$ cat config.mk
export PLATFORM = ihp-sg13g2
export DESIGN_NAME = spi_master_multi
export DESIGN_NICKNAME = d
export VERILOG_FILES = /design/src/rtl/spi_master_multi.sv
export SDC_FILE = /design/constraint.sdc
export NUM_CORES = 1
export LEC_CHECK = 0
export BUFFER_PORTS_ARGS = -buffer_cell sg13g2_buf_2
export CAP_MARGIN = 5
export CORE_ASPECT_RATIO = 0.6
export CORE_MARGIN = 20
export CORE_UTILIZATION = 50
export CTS_BUF_LIST = sg13g2_buf_4 sg13g2_buf_8 sg13g2_buf_16
export CTS_CLUSTER_DIAMETER = 100
export DETAILED_ROUTE_END_ITERATION = 10
export GPL_ROUTABILITY_DRIVEN = 0
export PLACE_DENSITY = 0.72
export SYNTH_ARGS = -nofsm -noshare
export SYNTH_HDL_FRONTEND = slang
export SYNTH_SLANG_ARGS = --single-unit
$ cat constraint.sdc
create_clock -name _i_clk -period 1.9 [get_ports _i_clk]
set_input_delay 0.19 -clock _i_clk [delete_from_list [all_inputs] [get_ports _i_clk]]
set_output_delay 0.19 -clock _i_clk [all_outputs]
set_load 0.02 [all_outputs]
$ cat src/rtl/spi_master_multi.sv
// spi_master_multi: parametrised SPI master, WIDTH-bit MSB-first words, per-transfer CPOL/CPHA, NUM_CS selects.
// Optional build macro SPI_MASTER_MULTI_LOOPBACK_EN adds _i_loopback (sample internal mosi instead of the pin).
module spi_master_multi #(
  parameter int WIDTH     = 16,
  parameter int DIV       = 50,
  parameter int NUM_CS    = 4,
  parameter int CS_SETUP  = 2,
  parameter int CS_HOLD   = 2,
  parameter bit IDLE_CPOL = 1'b1,
  localparam int CSW      = (NUM_CS > 1) ? $clog2(NUM_CS) : 1
) (
  input  logic              _i_clk,
  input  logic              _i_rst_n,
  input  logic              _i_start,
  output logic              _o_ready,
  input  logic [WIDTH-1:0]  _i_tx_data,
  input  logic              _i_cpol,
  input  logic              _i_cpha,
  input  logic [CSW-1:0]    _i_cs_sel,
`ifdef SPI_MASTER_MULTI_LOOPBACK_EN
  input  logic              _i_loopback,
`endif
  input  logic              _i_miso_unsync,
  output logic              _o_sclk,
  output logic              _o_mosi,
  output logic [NUM_CS-1:0] _o_cs_n,
  output logic              _o_busy,
  output logic [WIDTH-1:0]  _o_rx_data,
  output logic              _o_rx_valid
);

  localparam int CNT_W  = $clog2(DIV + CS_SETUP + CS_HOLD + 2);
  localparam int HALF_W = $clog2(2 * WIDTH);

  typedef enum logic [1:0] {IDLE, SETUP, SHIFT, HOLD} state_t;

  state_t              state_q, state_d;
  logic [CNT_W-1:0]    cnt_q, cnt_d;
  logic [HALF_W-1:0]   half_q, half_d;
  logic [WIDTH-1:0]    tx_sr_q, tx_sr_d;
  logic [WIDTH-1:0]    rx_sr_q, rx_sr_d;
  logic                cpol_q, cpol_d;
  logic                cpha_q, cpha_d;
  logic                sclk_q, sclk_d;
  logic                mosi_q, mosi_d;
  logic [NUM_CS-1:0]   cs_n_q, cs_n_d;
  logic [WIDTH-1:0]    rx_data_q, rx_data_d;
  logic                rx_valid_q, rx_valid_d;
  logic                miso_s1, miso_s2;
  logic                sample;
  logic                half_end;
  logic                last_half;
  logic                shift_mosi;
  logic                take_sample;

`ifdef SPI_MASTER_MULTI_LOOPBACK_EN
  logic                lb_q, lb_d;
  assign sample = lb_q ? mosi_q : miso_s2;
`else
  assign sample = miso_s2;
`endif

  assign half_end  = (cnt_q == CNT_W'(DIV - 1));
  assign last_half = (half_q == HALF_W'(2 * WIDTH - 1));

  always_comb begin
    state_d     = state_q;
    cnt_d       = cnt_q;
    half_d      = half_q;
    tx_sr_d     = tx_sr_q;
    rx_sr_d     = rx_sr_q;
    cpol_d      = cpol_q;
    cpha_d      = cpha_q;
    sclk_d      = sclk_q;
    mosi_d      = mosi_q;
    cs_n_d      = cs_n_q;
    rx_data_d   = rx_data_q;
    rx_valid_d  = 1'b0;
    shift_mosi  = 1'b0;
    take_sample = 1'b0;
`ifdef SPI_MASTER_MULTI_LOOPBACK_EN
    lb_d        = lb_q;
`endif
    case (state_q)
      IDLE: begin
        if (_i_start) begin
          state_d = SETUP;
          cnt_d   = '0;
          cpol_d  = _i_cpol;
          cpha_d  = _i_cpha;
          tx_sr_d = _i_tx_data;
          mosi_d  = _i_tx_data[WIDTH-1];
          sclk_d  = _i_cpol;
          for (int unsigned i = 0; i < NUM_CS; i++) begin
            cs_n_d[i] = (_i_cs_sel != CSW'(i));
          end
`ifdef SPI_MASTER_MULTI_LOOPBACK_EN
          lb_d    = _i_loopback;
`endif
        end
      end
      SETUP: begin
        // CS_SETUP+1 cycles here: the accept cycle plus CS_SETUP setup clocks
        if (cnt_q == CNT_W'(CS_SETUP)) begin
          state_d = SHIFT;
          cnt_d   = '0;
          half_d  = '0;
        end else begin
          cnt_d = cnt_q + 1'b1;
        end
      end
      SHIFT: begin
        if (half_end) begin
          cnt_d  = '0;
          sclk_d = half_q[0] ? cpol_q : ~cpol_q;
          if (!half_q[0]) begin
            take_sample = !cpha_q;
            shift_mosi  = cpha_q && (half_q != '0);
          end else begin
            take_sample = cpha_q;
            shift_mosi  = !cpha_q && !last_half;
          end
          if (last_half) begin
            state_d = HOLD;
          end else begin
            half_d = half_q + 1'b1;
          end
        end else begin
          cnt_d = cnt_q + 1'b1;
        end
        if (shift_mosi) begin
          mosi_d  = tx_sr_q[WIDTH-2];
          tx_sr_d = tx_sr_q << 1;
        end
        if (take_sample) begin
          rx_sr_d = {rx_sr_q[WIDTH-2:0], sample};
        end
      end
      HOLD: begin
        if (cnt_q == CNT_W'(CS_HOLD - 1)) begin
          state_d    = IDLE;
          cs_n_d     = '1;
          rx_valid_d = 1'b1;
          rx_data_d  = rx_sr_q;
        end else begin
          cnt_d = cnt_q + 1'b1;
        end
      end
      default: state_d = IDLE;
    endcase
  end

  always_ff @(posedge _i_clk) begin
    if (!_i_rst_n) begin
      state_q    <= IDLE;
      cnt_q      <= '0;
      half_q     <= '0;
      tx_sr_q    <= '0;
      rx_sr_q    <= '0;
      cpol_q     <= 1'b0;
      cpha_q     <= 1'b0;
      sclk_q     <= IDLE_CPOL;
      mosi_q     <= 1'b0;
      cs_n_q     <= '1;
      rx_data_q  <= '0;
      rx_valid_q <= 1'b0;
      miso_s1    <= 1'b0;
      miso_s2    <= 1'b0;
`ifdef SPI_MASTER_MULTI_LOOPBACK_EN
      lb_q       <= 1'b0;
`endif
    end else begin
      state_q    <= state_d;
      cnt_q      <= cnt_d;
      half_q     <= half_d;
      tx_sr_q    <= tx_sr_d;
      rx_sr_q    <= rx_sr_d;
      cpol_q     <= cpol_d;
      cpha_q     <= cpha_d;
      sclk_q     <= sclk_d;
      mosi_q     <= mosi_d;
      cs_n_q     <= cs_n_d;
      rx_data_q  <= rx_data_d;
      rx_valid_q <= rx_valid_d;
      miso_s1    <= _i_miso_unsync;
      miso_s2    <= miso_s1;
`ifdef SPI_MASTER_MULTI_LOOPBACK_EN
      lb_q       <= lb_d;
`endif
    end
  end

  assign _o_ready    = (state_q == IDLE);
  assign _o_busy     = (state_q != IDLE);
  assign _o_sclk     = sclk_q;
  assign _o_mosi     = mosi_q;
  assign _o_cs_n     = cs_n_q;
  assign _o_rx_data  = rx_data_q;
  assign _o_rx_valid = rx_valid_q;

endmodule

# Word level (Yosys, flattened, before mapping)
# Cells that the tools add are included.
# classes
n_addsub,2
eq_ne,18
mux,35
bitwise_logic,1
reduce_logical,21
# op_table
operator,count
$mux 15,2
$pmux 15 s2,1
$mux 6,4
$pmux 6 s4,1
$ne 2x2->1 const B,9
$mux 5,3
$mux 1,12
$mux 2,5
$pmux 5 s2,1
$reduce_and 2->1,5
$reduce_bool 2->1,5
$reduce_and 3->1,3
$mux 4,2
$pmux 2 s4,1
$pmux 4 s2,1
$add 6x1->6 const B,1
$eq 6x1->1 const B,1
$eq 6x2->1 const B,1
$eq 6x6->1 const B,1
$add 5x1->5 const B,1
$eq 5x5->1 const B,1
$reduce_and 5->1,1
$reduce_bool 5->1,1
$eq 2x2->1 const B,2
8 further kinds,12
# word_totals
ff_bits,71
out_inout_bits,25

# Longest topological paths before layout
# Gate-level depths: netlist of the first run.
# depth
depth_word,8
mapped_depth,7

# Worst setup path after synthesis of the first run
# No wires, ideal clock.
# synth_timing
path_kind,register to register
from,reg state_q[0]
to,reg mosi_q (netlist: _o_mosi)
setup_time_ns,0.133
arrival_ns,0.993
t_required_ns,1.767
path_slack_ns,0.774
stages_incl_launch_ff,7
n_path_buf,2
path_cell_list,dfrbpq_1 -> buf_4 -> nor2_2 -> nand2_1 -> o21ai_1 -> buf_8 -> a221oi_1
# synth_between
elab_chain_cells,3
elab_cells_between_ends,7
classes_between,eq/ne (3); mux (1); reduce/logical (3)
# synth_rtl
item,line,rtl
"start, declared",37,"state_t state_q, state_d;"
"start signal, assigned",173,state_q <= state_d;
$logic_not 2->1 *,--,
via _o_ready,15,"output logic _o_ready,"
$ne 2x2->1 (no line) / $reduce_bool 2->1 (equally long branches),--,
$reduce_and 3->1 (no line),--,
"end signal, assigned",181,mosi_q <= mosi_d;
"end, declared",45,"logic mosi_q, mosi_d;"
# The timed path passes the listed nets; every way through them passes the cells marked *.
# A chain may end at the register's enable or synchronous reset.

# Worst setup path in the final report of the first run
# layout_timing
from,reg state_q[1]
to,reg tx_sr_q[10]
# layout_between
elab_chain_cells,3
elab_cells_between_ends,7
classes_between,eq/ne (3); mux (1); reduce/logical (3)
# layout_rtl
item,line,rtl
$eq 2x2->1 / $logic_not 2->1 (equally long branches),84,case (state_q)
"$ne 2x1->1 (no line), or another cell as far along",--,
$reduce_and 3->1 (no line),--,
"end signal, assigned",176,tx_sr_q <= tx_sr_d;
"end, declared",40,"logic [WIDTH-1:0] tx_sr_q, tx_sr_d;"
# Several ways; a longest one is shown, not always the timed one.

==> results of run 1 <==
==> state kept, by name, indices dropped and copies added, names as in the netlist, 2 cells and up <==
name and count:
_o_rx_data 16, rx_sr_q 16, cnt_q 6, half_q 5
tx_sr_q 15, state_q 2, _o_cs_n 4
==> stage by stage <==
stage	util (%)	cells
6_report	67.6	543
5_1_grt	67.6	543
2_1_floorplan	-	461
3_3_place_gp	61.0	517
4_1_cts	67.6	543
3_5_place_dp	61.0	517
==> placed cells by master, fill, tap and decap left out, types with 2 or more instances in the layout <==
cell type  synthesis  layout
a221oi_1          21      21
nor2b_1            4       4
buf_2              6      50
nand3_1           22      22
and3_1             3       3
o21ai_1           47      47
or3_1              2       2
nand4_1            9       9
tiehi              1      71
buf_1             22      38
and2_1             7       7
nor4_1             4       4
a22oi_1            2       2
a21o_1             3       3
nor2_2             2       2
nor2_1            24      24
or4_1              2       2
buf_16             0      16
a21oi_1           43      43
inv_1             10      19
nor3_1             9       9
dfrbpq_1          71      71
nand2b_1          19      19
and4_1             6       6
xor2_1             2       2
nand2_1           41      41
==> worst min path at each step <==
stage | cells past startpoint | to | slack [ns] | start
after detailed placement | 1 | miso_s2 | 0.26 | miso_s1
after global placement | 1 | miso_s2 | 0.25 | miso_s1
after floorplan | 1 | miso_s2 | 0.25 | miso_s1
final | 2 | miso_s1 | 0.05 | _i_miso_unsync
after global routing | 2 | miso_s1 | 0.03 | _i_miso_unsync
after CTS | 2 | miso_s1 | 0.03 | _i_miso_unsync
==> critical path: stages, from the launching register on <==
cell and delay, ns:
dfrbpq_1 0.23, nor2b_1 0.27, buf_1 0.22, buf_1 0.21, buf_1 0.18, o21ai_1 0.09
a221oi_1 0.16
==> area by class of cell <==
cell class	count	area (um2)
repair buffers	88	729
tie cells	71	515
multi-input cells	277	2650
inverters	10	54.4
fillers	608	3940
clock buffers	17	749
flip-flops and latches	71	3480
clock inverters	9	49.0
==> Yosys cell counts <==
cell,count,area [um2]
o21ai_1,47,426
buf_2,6,54.4
a221oi_1,21,305
and4_1,6,87.1
and3_1,3,38.1
or4_1,2,29.0
nand2_1,41,298
nand4_1,9,98.0
tiehi,1,7.26
or3_1,2,25.4
nor2_2,2,21.8
nor2b_2,1,12.7
inv_1,10,54.4
nor4_2,1,21.8
nor2b_1,4,36.3
nor2_1,24,174
xor2_1,2,29.0
a21oi_1,43,390
nor3_1,9,81.6
and2_1,7,63.5
nand3_1,22,200
dfrbpq_1,71,3480
buf_8,2,47.2
a21o_1,3,38.1
or2_1,1,9.07
buf_1,22,160
nor4_1,4,43.5
nand2b_1,19,172
buf_4,2,29.0
mux2_1,1,18.1
a22oi_1,2,21.7
nand2b_2,1,14.5
==> per-layer routing <==
| metal | GRT usage, % | up-vias | wire, um |
|---|---|---|---|
| Metal1 | - | 1682 | - |
| Metal2 | 17.1 | 1424 | 6250 |
| Metal3 | 14.0 | 71 | 6480 |
| Metal4 | 0 | 0 | 218 |
| Metal5 | 0 | - | 0 |
==> logic make-up after synthesis <==
group | after synthesis
AOI/OAI and AO/OA | 116
xor gates and xnor gates | 2
and+or+nand+nor | 158
other | 1
buffers and inverters | 42
DFF | 71
muxes | 1
==> power by group through the flow <==
stage / logic, uW / clock network (uW) / registers [uW]
3_5_place_dp: 268 / 0 / 2130
3_3_place_gp: 261 / 0 / 2130
4_1_cts: 270 / 1810 / 2110
6_report: 275 / 1800 / 2110
5_1_grt: 306 / 1870 / 2120
2_1_floorplan: 194 / 0 / 2120
==> reports/results.txt, run 1 <==
status: finished, violations left
failing checks: fanout limit
sequential area share after synthesis: 53.6%
Hold WC Path Type: in -> reg
clock power share: 42.9%
setup_tns: 0 ns
max frequency: 666 MHz
combinational power share: 6.6%
Crit Path Max Fanout: 8
setup slack, reg-to-reg: 0.40 ns
pre-CTS worst setup slack: 0.433 ns
mean cell area of the mapped netlist: 16.6 um2
Layout area overhead: 26.9%
Skew-Pair Late Insertion Delay: 0.29 ns
Power Internal: 3460 uW
worst path arrival time: 1.65 ns
area of the core: 0.0122 mm2
vias in the first global route: 3401
VDD IR-drop max: 0.00512 V
Initial DRC Count: 158
period utilization: 79.1%
mean routed wirelength per cell: 23.8 um
simple-gate portion of the synthesized area: 22.0%
htree depth: 4
Slew HR: 82.6%
CTS sink count: 71
Post-Synthesis Cells: 391
post-synthesis xor/xnor area fraction: 0.448%
Final Max Tran Viols: 0
post-cts sizing count: 0
Tot GR Track Use: 7.71%
P per Cell Area: 508 mW/mm2
critical path launch point type: register
minimum clock period: 1.50 ns
hold_ws: 0.0479 ns
Max Cap Viol: 0
cell count of the worst reg-to-reg path: 6
Setup Viol. Count Final: 0
Pleak: 0.291 uW
Final Hold Vio Count: 0
# IOs: 49
CTS buffer count: 17
Die Span Y: 128 um
antenna violations before repair: 0
Worst Setup SP: state_q[1]
n_taps: 0
Switching Fraction: 17.2%
Tightest Pin Transition: 0.436 ns
RSZ-0062 raised after global routing: false
Setup CP Type: reg -> reg
largest net degree at the start of global routing: 17
routed via count: 3177
die width: 187 um
Reg2Reg Launch Point: state_q[1]
ant diodes: 0
clk root buf: buf_8
Routed Antenna Nets: 0
mux cell area share after synthesis: 0.280%
first-pass GRT wire length: 20.9 mm
Die Footprint: 0.0240 mm2
Netlist cell types: 32
main combinational cell family by area after synthesis: simple AND/OR/NAND/NOR gates
grt total ovfl: 0
num rows: 22
clock slew at reported path FFs: 0.03 ns
placed cell areas: 0.00743 mm2
Compound-Gate Fraction of Synth Area: 18.2%
Syn. warnings: 1
NetSw: 721 uW
#FFs+latches synth: 71
# port buffers: 48
clk_skew: 0.00268 ns
FF-to-FF End: tx_sr_q[10]
1st-pass router iterations: 4
Pwr Total: 4180 uW
Clock Tree Buf Depth: 2
vias per std cell: 5.85
hpwl dp: 9.94 mm
Reg power frac: 50.5%
synthesized cell area: 0.00648 mm2
crit path capture: tx_sr_q[10]
final WL: 12.9 mm
CTS Hold Bufs: 0
final worst-path setup slack: 0.398 ns
DRC viols: 0
max-fanout violation count: 1
Critical Path Sink Type: register
fin area: 0.00823 mm2
Worst EP required: 2.05 ns
proportion of layout cells with a drive suffix above 1: 13.3%
initial core utilization: 53.3%
final net count: 560
Setup Fix Bufs, Post-CTS: 0
TritonCTS clock tree: done
Power figures use the tool's default switching activity.
==> run 2: changes to the inputs <==
Clock period 1.9 ns to 1.39 ns, I/O delays scaled along.
==> reports/results.txt, run 2 (synthesis gave the netlist of run 1 again) <==
status: finished, violations left
failing checks: fanout limit
final WL: 12.9 mm (-0.15%)
DRC viols: 0 (unchanged)
htree depth: 4 (unchanged)
Pwr Total: 5730 uW (+37%)
Clock Tree Buf Depth: 2 (unchanged)
Metal3 wire len: 6.47 mm (-0.15%)
TritonCTS clock tree: done
Setup CP Type: reg -> reg
Pleak: 0.288 uW (-0.97%)
proportion of layout cells with a drive suffix above 1: 14.5% (+1.3 points)
initial core utilization: 53.3% (unchanged)
multi-input logic area: 0.00266 mm2 (about the same)
setup slack, reg-to-reg: 0.11 ns (-0.28 ns)
commonest non-fill, non-tap cells in the layout: dfrbpq_1, tiehi, buf_2
max-fanout violation count: 1 (unchanged)
worst path arrival time: 1.43 ns (-0.22 ns)
Switching Fraction: 17.3% (+0.047 points)
critical path cell sequence: nor2b_1 -> buf_2 -> buf_1 -> buf_1 -> o21ai_1 -> a221oi_1
sum of buffers and inverters on the critical path: 3 (unchanged)
antenna violations before repair: 0 (unchanged)
Initial DRC Count: 110 (-30%)
# port buffers: 48 (unchanged)
hpwl dp: 9.87 mm (-0.63%)
# IOs: 49 (unchanged)
Max Cap Viol: 0 (unchanged)
critical path launch point type: register
mean routed wirelength per cell: 23.2 um (-2.7%)
cell count of the worst reg-to-reg path: 6 (unchanged)
Metal4 wire length: 236 um (+8.3%)
Tightest Pin Transition: 0.280 ns (-0.156 ns)
Critical Path Sink Type: register
clock slew at reported path FFs: 0.03 ns (about the same)
period utilization: 91.7% (+13 points)
Routed Antenna Nets: 0 (unchanged)
Layout fillers: 586 (-3.6%)
CTS sink count: 71 (unchanged)
routed via count: 3242 (+2.0%)
vias in the first global route: 3391 (-0.29%)
grt total ovfl: 0 (unchanged)
num rows: 22 (unchanged)
ant diodes: 0 (unchanged)
Most common cell on crit path: buf_1
n_taps: 0 (unchanged)
FF-to-FF End: tx_sr_q[5]
vias per std cell: 5.82 (-0.52%)
NetSw: 991 uW (+37%)
hold path depth: 3 (+1)
area of the core: 0.0122 mm2 (unchanged)
RSZ-0062 raised after global routing: false
max frequency: 784 MHz (+18%)
CP max stage cell: dfrbpq_1
die width: 187 um (unchanged)
Worst Hold Path EP: cpha_q
combinational power share: 6.9% (+0.3 points)
Worst EP required: 1.55 ns (-0.50 ns)
Setup Viol. Count Final: 0 (unchanged)
clk root buf: buf_8
P per Cell Area: 686 mW/mm2 (+35%)
clk_skew: 0.0234 ns (+0.0207 ns)
Skew-Pair Late Insertion Delay: 0.30 ns (about the same)
area occupied by registers: 0.00348 mm2 (unchanged)
Metal2 Routed Length: 6.22 mm (-0.43%)
clock power share: 42.9% (about the same)
largest net degree at the start of global routing: 17 (unchanged)
cell family contributing the most delay on the critical path: buffers and inverters
Reg power frac: 50.2% (-0.3 points)
final net count: 574 (+2.5%)
Power Internal: 4740 uW (+37%)
Crit Path Max Fanout: 8 (unchanged)
worst hold path startpoint: _i_cpha
Hold WC Path Type: in -> reg
first-pass GRT wire length: 20.7 mm (-0.55%)
setup_tns: 0 ns (unchanged)
minimum clock period: 1.28 ns (-0.227 ns)
Die Footprint: 0.0240 mm2 (unchanged)
slowest cell delay on critical path: 0.20 ns (-0.07 ns)
VDD IR-drop max: 0.0312 V (+510%)
Tot GR Track Use: 7.51% (-0.19 points)
CTS buffer count: 17 (unchanged)
Layout area overhead: 29.0%
1st-pass router iterations: 4 (unchanged)
Final Hold Vio Count: 0 (unchanged)
Slew HR: 88.8% (+6.2 points)
Die Span Y: 128 um (unchanged)
Reg2Reg Launch Point: state_q[0]
Final Max Tran Viols: 0 (unchanged)
[run 2: changes by cell type in the layout (fill, tap and decap cells not counted)]
cell           change
buf_2              +7
and2_2             +1
buf_4              +1
and2_1             -1
buf_1              +5
dlygate4sd3_1      +1
[run 2: area by class of cell]
type                    count  area share (%)
flip-flops and latches     71            41.6
clock buffers              17            8.96
multi-input cells         277            31.8
inverters                  10           0.651
tie cells                  71            6.16
clock inverters             9           0.586
repair buffers            102            10.3
[run 2: metal layers]
layer	track usage [%]	share of wire, %
Metal5	0	0
Metal4	0	1.8
Metal3	13.4	50
Metal2	17.0	48
[run 2: worst max-delay path by stage]
stage                          start        endpoint  slack, ns  depth (start not counted)
after floorplan           state_q[0]         _o_mosi       0.26                          6
after global placement      cnt_q[2]  _o_rx_data[10]       0.15                          6
after detailed placement    cnt_q[2]  _o_rx_data[11]        0.1                          6
after CTS                   cnt_q[2]  _o_rx_data[11]       0.06                          6
after global routing        cnt_q[0]   _o_rx_data[1]       0.01                          7
final                     state_q[0]      tx_sr_q[5]       0.11                          6
[run 2: repair_timing]
item / in CTS / in global routing
resized for setup: 0 / 2
setup buffers: 0 / 3
endpoints found under the setup margin: 0 / 12
hold buffers: 1 / 0
endpoints found under the hold margin: 1 / 0
[run 2: tightest hold or removal path, stage by stage]
cell and delay [ns]:
buf_2 0.06, nand2_1 0.03, a21oi_1 0.05
[run 2: through the flow]
stage | cells | setup WS (ns) | cell area [um2] | utilization, % | hold WS (ns)
floorplan | 461 | 0.264 | 6990 | - | 0.230
global placement | 527 | 0.151 | 7520 | 61.8 | 0.252
detailed placement | 527 | 0.0979 | 7520 | 61.8 | 0.257
CTS | 554 | 0.0586 | 8340 | 68.5 | 0.0119
global route | 557 | 0.0109 | 8360 | 68.7 | 0.0202
finish | 557 | 0.115 | 8360 | 68.7 | 0.0240
[run 2: power by group through the flow]
stage | clock network, uW | logic [uW] | registers (uW)
5_1_grt | 2570 | 442 | 2890
6_report | 2460 | 396 | 2880
4_1_cts | 2480 | 387 | 2880
2_1_floorplan | 0 | 265 | 2900
3_5_place_dp | 0 | 381 | 2900
3_3_place_gp | 0 | 370 | 2900
==> run 3: changes to the inputs <==
Settings changed: CORE_ASPECT_RATIO 0.6 to default.
==> reports/results.txt, run 3 (synthesis gave the netlist of run 1 again) <==
critical path launch point type: register
placed cell areas: 0.00754 mm2 (+0.24%)
initial core utilization: 52.2% (-1.0 points)
clk_skew: 0.0114 ns (-0.0120 ns)
pre-CTS worst setup slack: 0.118 ns (+0.0201 ns)
RSZ-0062 raised after global routing: false
num rows: 29 (+32%)
Setup Viol. Count Final: 0 (unchanged)
clock slew at reported path FFs: 0.04 ns (about the same)
Pleak: 0.297 uW (+3.3%)
# IOs: 49 (unchanged)
Setup CP Type: reg -> reg
Crit Path Max Fanout: 8 (unchanged)
NetSw: 972 uW (-1.9%)
DRC viols: 0 (unchanged)
Hold WC Path Type: in -> reg
Worst Setup SP: cnt_q[4]
Worst EP required: 1.72 ns (+0.17 ns)
largest net degree at the start of global routing: 17 (unchanged)
Metal4 wire length: 316 um (+34%)
Die Span Y: 154 um (+20%)
Layout area overhead: 34.3%
# port buffers: 48 (unchanged)
Final Hold Vio Count: 0 (unchanged)
fin area: 0.00871 mm2 (+4.1%)
first-pass GRT wire length: 20.0 mm (-3.4%)
Switching Fraction: 16.8% (-0.46 points)
max frequency: 781 MHz (-0.37%)
Tot GR Track Use: 7.32% (-0.19 points)
slowest cell delay on critical path: 0.34 ns (+0.14 ns)
final WL: 12.3 mm (-5.2%)
Routed Antenna Nets: 0 (unchanged)
routed via count: 3295 (+1.6%)
worst hold path startpoint: _i_miso_unsync
CTS sink count: 71 (unchanged)
status: finished, violations left
commonest non-fill, non-tap cells in the layout: dfrbpq_1, tiehi, buf_2
die width: 154 um (-18%)
n_taps: 0 (unchanged)
area of the core: 0.0124 mm2 (+2.0%)
minimum clock period: 1.28 ns (+0.00470 ns)
Metal2 Routed Length: 6.78 mm (+9.1%)
Setup Fix Bufs, Post-CTS: 0 (unchanged)
vias in the first global route: 3293 (-2.9%)
CP max stage cell: and4_1
1st-pass router iterations: 4 (unchanged)
final net count: 592 (+3.1%)
worst path arrival time: 1.61 ns (+0.18 ns)
Power Internal: 4810 uW (+1.3%)
Slew HR: 86.8% (-2.1 points)
Reg2Reg Launch Point: cnt_q[4]
Initial DRC Count: 246 (+120%)
VDD IR-drop max: 0.00961 V (-69%)
proportion of layout cells with a drive suffix above 1: 14.4% (-0.11 points)
hpwl dp: 9.03 mm (-8.6%)
Max Cap Viol: 0 (unchanged)
Die Footprint: 0.0237 mm2 (-1.2%)
vias per std cell: 5.73 (-1.5%)
Layout fillers: 553 (-5.6%)
clk root buf: buf_4
antenna violations before repair: 0 (unchanged)
Reg power frac: 49.8% (-0.4 points)
Tightest Pin Transition: 0.332 ns (+0.0516 ns)
critical path cell sequence: and2_1 -> and4_1 -> buf_2 -> nand3_1 -> a21oi_1
grt total ovfl: 0 (unchanged)
post-layout util: 70.1% (+1.4 points)
clock power share: 42.9% (about the same)
CTS buffer count: 17 (unchanged)
htree depth: 4 (unchanged)
setup_tns: 0 ns (unchanged)
final worst-path setup slack: 0.110 ns (-0.00470 ns)
Critical Path Sink Type: register
Final Max Tran Viols: 0 (unchanged)
ant diodes: 0 (unchanged)
P per Cell Area: 664 mW/mm2 (-3.2%)
combinational power share: 7.3% (+0.4 points)
Metal3 wire len: 5.16 mm (-20%)
Clock Tree Buf Depth: 2 (unchanged)
failing checks: fanout limit
Skew-Pair Late Insertion Delay: 0.46 ns (+0.16 ns)
TritonCTS clock tree: done
max-fanout violation count: 1 (unchanged)
mean routed wirelength per cell: 21.3 um (-8.2%)
period utilization: 92.1% (+0.34 points)
[run 3: cell count changes in the layout (fill, tap and decap cells not counted)]
cell	delta
dlygate4sd3_1	+22
and2_2	-1
and2_1	+1
buf_1	-7
buf_2	+1
buf_4	+2
[run 3: worst paths after layout]
kind,to,slack (ns),depth (start not counted)
max reg2reg,rx_sr_q[14],0.11,5
min,miso_s1,0.21,3
max,rx_sr_q[14],0.11,5
min reg2reg,miso_s2,0.28,1
[run 3: area by class of cell]
cell class	count	area, um2	area share (%)
clock buffer	17	740	8.50
tie	71	515	5.92
timing repair buffer	120	1220	14.0
sequential	71	3480	39.9
clock inverter	9	49.0	0.563
inverter	10	54.4	0.625
multi-input combinational	277	2650	30.5
[run 3: power groups by stage]
| stage | logic [uW] | clock network (uW) | registers, uW |
|---|---|---|---|
| after global routing | 467 | 2610 | 2880 |
| after detailed placement | 371 | 0 | 2910 |
| after CTS | 415 | 2520 | 2880 |
| final | 421 | 2480 | 2880 |
| after floorplan | 265 | 0 | 2900 |
| after global placement | 363 | 0 | 2900 |
[run 3: what timing repair did]
action | CTS | global route
gates resized for setup | 0 | 1
endpoints found under the hold margin | 28 | 0
endpoints found under the setup margin | 0 | 1
hold buffers | 23 | 0
[run 3: metrics by stage]
stage,cells,hold WS [ns],total power [uW]
global route,575,0.176,5960
detailed placement,526,0.274,3280
floorplan,461,0.230,3170
CTS,575,0.201,5810
finish,575,0.206,5780
global placement,526,0.266,3270
[run 3: layer usage]
metal	vias up	track usage, %	share of wire [%]
Metal5	-	0	0
Metal3	78	10.7	42
Metal1	1745	-	-
Metal4	0	0	2.6
Metal2	1472	19.7	55
[run 3: critical path: cells and delay by family (launching register included)]
family                 cells  cell delay (ns)
flip-flops                 1             0.24
AND/OR/NAND/NOR            3             0.63
buffers and inverters      1             0.18
AO/OA/AOI/OAI              1             0.09
